--- src/rtl/filterbank_sequencer.sv ---
// filterbank_sequencer: sample intake, windowing and matrixing control for the
// polyphase analysis filterbank. Drives sample RAM, coefficient ROMs, Y buffer
// and a shared external MAC; the datapath itself lives outside this block.
module filterbank_sequencer #(
  parameter int unsigned MAC_LAT = 3,
  parameter int unsigned BLOCK   = 32
) (
  input  logic        clk,
  input  logic        rst,
  input  logic [15:0] sample,
  input  logic        sample_valid,
  output logic        sample_ready,
  output logic        sram_we,
  output logic [8:0]  sram_waddr,
  output logic [15:0] sram_wdata,
  output logic [8:0]  sram_raddr,
  output logic [8:0]  coef_addr,
  output logic [5:0]  y_raddr,
  output logic [10:0] cos_addr,
  output logic        mac_en,
  output logic        mac_clear,
  output logic        mac_src,
  output logic        y_we,
  output logic [5:0]  y_waddr,
  output logic        sb_valid,
  output logic [4:0]  sb_idx,
  output logic        busy,
  output logic        block_done
);

  localparam logic [2:0] S_IDLE      = 3'd0;
  localparam logic [2:0] S_WIN       = 3'd1;
  localparam logic [2:0] S_WIN_DRAIN = 3'd2;
  localparam logic [2:0] S_MAT       = 3'd3;
  localparam logic [2:0] S_MAT_DRAIN = 3'd4;

  localparam int unsigned      FW      = $clog2(BLOCK + 1);
  localparam int unsigned      DW      = $clog2(MAC_LAT + 1);
  localparam logic [FW-1:0]    BLOCK_F = FW'(BLOCK);
  localparam logic [DW-1:0]    DLAST   = DW'(MAC_LAT - 1);

  logic [2:0]    state, state_nxt;
  logic [8:0]    wp;
  logic [8:0]    base;
  logic [FW-1:0] fill, fill_nxt;
  logic [5:0]    k;
  logic [2:0]    j;
  logic [4:0]    i;
  logic [DW-1:0] dcnt;
  logic          start_run;
  logic          accept;
  logic          ready_nxt;

  // Writeback delay line: last-term flags and sum index, MAC_LAT deep.
  logic [MAC_LAT-1:0] wb_win;
  logic [MAC_LAT-1:0] wb_mat;
  logic [5:0]         wb_idx [MAC_LAT];
  logic               win_last;
  logic               mat_last;
  logic [5:0]         last_idx;

  assign accept   = sample_valid && sample_ready;
  assign busy     = (state != S_IDLE);
  assign win_last = (state == S_WIN) && (j == '1);
  assign mat_last = (state == S_MAT) && (k == '1);
  assign last_idx = (state == S_WIN) ? k : {1'b0, i};

  // Next state; a run starts from IDLE or straight out of MAT_DRAIN once a block is buffered.
  always_comb begin
    state_nxt = state;
    start_run = 1'b0;
    case (state)
      S_IDLE: begin
        if (fill == BLOCK_F) begin
          state_nxt = S_WIN;
          start_run = 1'b1;
        end
      end
      S_WIN:       if (k == '1 && j == '1) state_nxt = S_WIN_DRAIN;
      S_WIN_DRAIN: if (dcnt == DLAST) state_nxt = S_MAT;
      S_MAT:       if (i == '1 && k == '1) state_nxt = S_MAT_DRAIN;
      S_MAT_DRAIN: begin
        if (dcnt == DLAST) begin
          if (fill == BLOCK_F) begin
            state_nxt = S_WIN;
            start_run = 1'b1;
          end else begin
            state_nxt = S_IDLE;
          end
        end
      end
      default:     state_nxt = S_IDLE;
    endcase
  end

  // Ready is registered from next-cycle state so it reads 0 while in reset.
  always_comb begin
    fill_nxt  = start_run ? '0 : fill + FW'(accept);
    ready_nxt = (fill_nxt < BLOCK_F) && (state_nxt != S_WIN) && (state_nxt != S_WIN_DRAIN);
  end

  // State, intake pointers, loop counters and registered strobes.
  always_ff @(posedge clk or negedge rst) begin
    if (!rst) begin
      state        <= S_IDLE;
      wp           <= '0;
      base         <= '0;
      fill         <= '0;
      k            <= '0;
      j            <= '0;
      i            <= '0;
      dcnt         <= '0;
      sample_ready <= 1'b0;
      sram_we      <= 1'b0;
      sram_waddr   <= '0;
      sram_wdata   <= '0;
      block_done   <= 1'b0;
    end else begin
      state        <= state_nxt;
      fill         <= fill_nxt;
      sample_ready <= ready_nxt;
      sram_we      <= accept;
      block_done   <= (state == S_MAT_DRAIN) && (dcnt == DLAST);
      if (accept) begin
        wp         <= wp + 9'd1;
        sram_waddr <= wp;
        sram_wdata <= sample;
      end
      if (start_run) base <= wp;
      // Counters wrap back to zero on the final step, so each pass starts clean.
      case (state)
        S_WIN: begin
          j <= j + 3'd1;
          if (j == '1) k <= k + 6'd1;
        end
        S_MAT: begin
          k <= k + 6'd1;
          if (k == '1) i <= i + 5'd1;
        end
        S_WIN_DRAIN, S_MAT_DRAIN: dcnt <= (dcnt == DLAST) ? '0 : dcnt + 1'b1;
        default: ;
      endcase
    end
  end

  // Writeback delay line; keeps shifting through the drain states.
  always_ff @(posedge clk or negedge rst) begin
    if (!rst) begin
      wb_win <= '0;
      wb_mat <= '0;
      for (int unsigned n = 0; n < MAC_LAT; n++) wb_idx[n] <= '0;
    end else begin
      wb_win[0] <= win_last;
      wb_mat[0] <= mat_last;
      wb_idx[0] <= last_idx;
      for (int unsigned n = 1; n < MAC_LAT; n++) begin
        wb_win[n] <= wb_win[n-1];
        wb_mat[n] <= wb_mat[n-1];
        wb_idx[n] <= wb_idx[n-1];
      end
    end
  end

  // Writeback strobes at the tail of the delay line; indices forced to 0 when idle.
  always_comb begin
    y_we     = wb_win[MAC_LAT-1];
    sb_valid = wb_mat[MAC_LAT-1];
    y_waddr  = y_we ? wb_idx[MAC_LAT-1] : '0;
    sb_idx   = sb_valid ? wb_idx[MAC_LAT-1][4:0] : '0;
  end

  // MAC step addressing; every field is 0 outside the two compute passes.
  always_comb begin
    mac_en     = 1'b0;
    mac_src    = 1'b0;
    mac_clear  = 1'b0;
    sram_raddr = '0;
    coef_addr  = '0;
    y_raddr    = '0;
    cos_addr   = '0;
    case (state)
      S_WIN: begin
        mac_en     = 1'b1;
        mac_clear  = (j == '0);
        coef_addr  = {j, k};
        sram_raddr = base - 9'd1 - {j, k};
      end
      S_MAT: begin
        mac_en    = 1'b1;
        mac_src   = 1'b1;
        mac_clear = (k == '0);
        y_raddr   = k;
        cos_addr  = {i, k};
      end
      default: ;
    endcase
  end

endmodule

--- config.mk ---
export PLATFORM = asap7
export DESIGN_NAME = filterbank_sequencer
export DESIGN_NICKNAME = d
export VERILOG_FILES = /design/src/rtl/filterbank_sequencer.sv
export SDC_FILE = /design/constraint.sdc
export NUM_CORES = 1
export LEC_CHECK = 0
export ABC_AREA = 1
export BUFFER_PORTS_ARGS = -buffer_cell BUFx2_ASAP7_75t_R
export CORE_MARGIN = 2
export CORE_UTILIZATION = 58
export CORNER = BC
export CTS_BUF_LIST = BUFx4_ASAP7_75t_R BUFx8_ASAP7_75t_R
export CTS_CLUSTER_DIAMETER = 40
export CTS_CLUSTER_SIZE = 28
export DETAILED_ROUTE_END_ITERATION = 12
export PLACE_DENSITY = 0.83
export SYNTH_ARGS = -nofsm -noshare
export SYNTH_HDL_FRONTEND = slang
export SYNTH_SLANG_ARGS = --single-unit
--- constraint.sdc ---
# times in ps, capacitances in fF
create_clock -name clk -period 325 [get_ports clk]
set_clock_uncertainty 5 [all_clocks]
set_input_delay 65 -clock clk [delete_from_list [all_inputs] [get_ports clk]]
set_output_delay 65 -clock clk [all_outputs]
set_load 0.5 [all_outputs]
* Word-level counts from Yosys, hierarchy flattened *
Index checks and enable logic that the tools add are counted.

word-level totals
  flip-flop bits (word level) = 95
  bits of input ports = 19
  output and inout port bits = 80
  logic and storage cells = 80

operators by class
  add/subtract/negate cells = 8
  order comparisons = 1
  eq/ne operators = 12
  multiplexer cells = 24
  reductions and logical operators = 17

operators by type and width
  kind                                                                 count
  6-bit two-way mux                                                    5
  9-bit two-way mux                                                    2
  3-bit two-way mux                                                    5
  3-bit one-hot mux with 5 select lines                                1
  6-bit == test (second input constant)                                2
  6-bit one-hot mux with 2 select lines                                1
  11-bit two-way mux                                                   1
  9-bit by 1-bit adder with 9-bit output (second input constant)       1
  9-bit by 1-bit subtractor with 9-bit output (second input constant)  1
  9-bit subtractor                                                     1
  1-bit logical AND                                                    8
  6-bit by 1-bit adder with 6-bit output                               1
  6-bit by 1-bit adder with 6-bit output (second input constant)       1
  3-bit by 2-bit == test with 1-bit output (second input constant)     2
  3-bit == test (second input constant)                                2
  3-bit logical NOT                                                    2
  6-bit logical NOT                                                    1
  6-bit < comparator (second input constant)                           1
  5-bit by 1-bit adder with 5-bit output (second input constant)       1
  5-bit == test (second input constant)                                1
  1-bit two-way mux                                                    5
  5-bit two-way mux                                                    1
  1-bit one-hot mux with 2 select lines                                2
  2-bit AND reduction                                                  2
  other kinds (11)                                                     12

* Longest topological paths before layout *
  word-level depth = 8
  depth in mapped cells = 10
  depth with buffers taken out = 10

* Least setup slack after synthesis *
No wires, ideal clock.

  path type = register to output
  from = register k[1]
  to = output port sram_raddr[5]
  data arrival time = 190.1 ps
  required time = 255.0 ps
  path slack = 64.9 ps
  cell stages (with the launch flop) = 8
  buffers on the path = 0
  cell sequence = DFFASRHQNx1 > INVx2 > FAx1 > INVx1 > FAx1 > AO21x1 > XNOR2x2 > NOR2x1

between the ends
  cells in the longest elaborated chain, start to end = 2

RTL lines
  element                 RTL line  source
  start, declared         46        logic [5:0] k;
  start signal, assigned  134       if (j == '1) k <= k + 6'd1;
  start signal, assigned  137       k <= k + 6'd1;
  9-bit subtractor        186       sram_raddr = base - 9'd1 - {j, k};
  9-bit two-way mux       181       case (state)
  end, declared           16        output logic [8:0] sram_raddr,

No other way between the ends.

* Worst setup path in the final report *
  from = register base[0]
  to = output port sram_raddr[5]

between the ends
  cells in the longest elaborated chain, start to end = 3

RTL lines
  element                                      RTL line  source
  start, declared                              44        logic [8:0] base;
  start signal, assigned                       129       if (start_run) base <= wp;
  9-bit by 1-bit subtractor with 9-bit output  186
  9-bit subtractor                             186
  9-bit two-way mux                            181

No other way between the ends.

==> flow_metrics.env <==
export IMPL_io_pins=99
export IMPL_crit_path_end_kind="output port"
export IMPL_core_area_um2=119.6
export IMPL_critical_path_required_ps=255
export IMPL_cts_tree="built"
export IMPL_start_util_pct=60.13
export IMPL_diodes=0
export IMPL_seq_area_frac_synth_pct=50.09
export IMPL_wl_per_cell_um=1.711
export IMPL_vias=4567
export IMPL_grt_max_degree=68
export IMPL_synth_cell_types=30
export IMPL_clockBufferDepth=2
export IMPL_crit_buf_inv=4
export IMPL_m2Wirelength_um=452
export IMPL_drive_gt1_share_pct=31.35
export IMPL_ys_warn_count=1
export IMPL_post_route_min_period_ps=332.5
export IMPL_cp_slowest_stage_delay_ps=45
export IMPL_path_max_fanout=3
export IMPL_crit_chain="INVx1 -> NAND2x1 -> FAx1 -> INVx1 -> FAx1 -> BUFx3 -> AO21x1 -> XNOR2x2 -> NOR2x1 -> BUFx3"
export IMPL_synthFlopType="DFFASRHQNx1"
export IMPL_tns_ps=-9.855
export IMPL_grt_pass1_vias=4335
export IMPL_cts_root_buf="BUFx4"
export IMPL_grt_pass1_wl_mm=2.150
export IMPL_ir_drop_uv=12260
export IMPL_clk_pin_slew_ps=22
export IMPL_p_leak_nw=40.63
export IMPL_critPathTopFamily="buffers and inverters"
export IMPL_slew_violations=0
export IMPL_drt_pass1_iter_count=4
export IMPL_die_y_um=15.13
export IMPL_viasPerCell=5.939
export IMPL_synth_area_um2=71.89
export IMPL_tightestPinTransition_ps=141.5
export IMPL_grtUsageTotal_pct=7.138
export IMPL_htreeDepth=3
export IMPL_powerDensity_nw_per_um2=18580
export IMPL_finalNetCount=705
export IMPL_slowest_stage="DFFASRHQNx1"
export IMPL_area_delta_synth_final_pct=20.16
export IMPL_drc=0
export IMPL_crit_type="reg2out"
export IMPL_detail_route_antenna_nets=0
export IMPL_max_freq_mhz=3007
export IMPL_rows=40
export IMPL_setup_viol=3
export IMPL_routed_wl_mm=1.316
export IMPL_fin_util_pct=72.26
export IMPL_wl_m3_um=693
export IMPL_place_area_um2=83.86
export IMPL_max_slew_margin_pct=55.77
export IMPL_cts_sinks=95
export IMPL_syn_mean_instance_area_um2=0.1455
export IMPL_drtIter0Drc=115
export IMPL_gp_congestion=0.5823
export IMPL_drv_cap=0
export IMPL_die_w_um=15.13
export IMPL_crit_arrival_ps=263
export IMPL_dr_wl_m4_um=103
export IMPL_rsz0062_at_grt="true"
export IMPL_cts_buffers=9
export IMPL_async_reset_ff_share_pct=100.0
export IMPL_final_area_um2=86.39
export IMPL_insertion_delay_ps=49
export IMPL_die_area_um2=229.0
export IMPL_setup_ws_ps=-7.509
export IMPL_final_cell_mix="95 x DFFASRHQNx1, 95 x TIEHIx1, 92 x BUFx2, 88 x INVx1, 71 x NOR2x1"
export IMPL_dp_hpwl_mm=1.049
export IMPL_synth_cells=494
export IMPL_grt_overflow=0
export IMPL_numPortBuffers=98
export IMPL_hp_class="in2async"
export IMPL_status="finished with violations"
export IMPL_failed_checks="setup timing"
export IMPL_post_route_period_util_pct=102.3
export IMPL_synth_seq_cells=95
export IMPL_hold_viol=0
export IMPL_crit_path_start_kind="flip-flop"
==> through the flow <==
stage                     setup slack (ps)  instances  power, W  hold slack [ps]
final                               -7.509        769  0.001605            19.59
after global routing                -21.31        769  0.001674            17.50
after CTS                           -6.704        767  0.001606            19.26
after detailed placement             36.30        747  0.001337            26.22
after global placement               41.41        747  0.001323            25.88
after floorplan                      64.94        588  0.001188            25.83
==> registers in the layout, summed over array words and instances, names as in the netlist, 2 cells and up <==
name        count
j               3
fill            6
sram_waddr      9
base            9
wb_idx         18
i               5
dcnt            2
state           3
wp              9
wb_mat          3
k               6
sram_wdata     16
wb_win          3
==> Yosys cell counts, types with 2 or more instances <==
master       count  area, µm²
INVx1           88      3.849
AND2x2          27      2.362
AOI22x1          3     0.4374
AOI21x1          9      1.050
XNOR2x2          6     0.9623
NOR3x1           2     0.3208
NOR2x2           9      1.312
OA21x2          13      1.327
NOR2x1          71      6.211
BUFx2           15      1.094
BUFx6f           4     0.5832
INVx2            9     0.5249
NAND2x2          7      1.021
XOR2x1           2     0.3499
OAI21x1          8     0.9331
AND3x1           8     0.6998
NAND2x1         29      2.537
FAx1             2     0.4082
XOR2x2          20      3.208
AO21x1          46      4.024
NAND3x1         10      1.604
DFFASRHQNx1     95      36.01
BUFx3            3     0.2624
AND4x1           2     0.2041
==> where the power goes <==
group          switching (W)  leakage (nW)  internal, W
sequential          0.000112          10.3     0.000505
combinational       0.000355          29.0     0.000376
clock               0.000163          1.32    0.0000956
total               0.000629          40.6     0.000977
==> metal layers <==
metal | global-route usage [%] | vias up | share of wire [%]
M1 | - | 1758 | -
M2 | 14.74 | 2500 | 34
M3 | 15.27 | 244 | 53
M4 | 1.785 | 65 | 7.8
M5 | 2.913 | 0 | 5.1
M6 | 0 | 0 | 0
M7 | 0 | - | 0
==> cell families after synthesis <==
family | count (synthesis) | share of synthesized area [%]
fa+ha+maj | 3 | 0.7504
flops | 95 | 50.09
compound gates | 80 | 10.97
simple gates | 168 | 23.06
xor+xnor | 28 | 6.287
buf+inv | 119 | 8.781
other cells | 1 | 0.06084
==> final timing paths <==
check | slack [ps] | end | cells after the start | from
max | -8 | sram_raddr[5] | 10 | base[0]
min | 20 | sram_wdata[1] | 1 | rst
max reg2reg | 115 | sample_ready | 8 | state[2]
min in group clk | 21 | sram_wdata[2] | 2 | sample[2]
min reg2reg | 23 | wb_idx[0] | 1 | wb_idx[6]
max in group asynchronous | 199 | wb_win[1] | 2 | rst
==> layout make-up <==
cell class                      count  area (µm²)
Fill cell                         608       33.17
Timing Repair Buffer              107       8.077
Sequential cell                    95       36.01
Tap cell                           80       2.333
Clock inverter                      6      0.8165
Clock buffer                       10       1.094
Tie cell                           95       4.155
Multi-Input combinational cell    279       29.52
Inverter                           97       4.374
==> repair_timing <==
action / 4_1_cts / 5_1_grt
endpoints found under the setup margin: 6 / 7
resized for setup: 5 / 1
pin swaps: 4 / 3
setup buffers: 4 / 2
hold buffers: 0 / 0
Power figures use the tool's default switching activity.
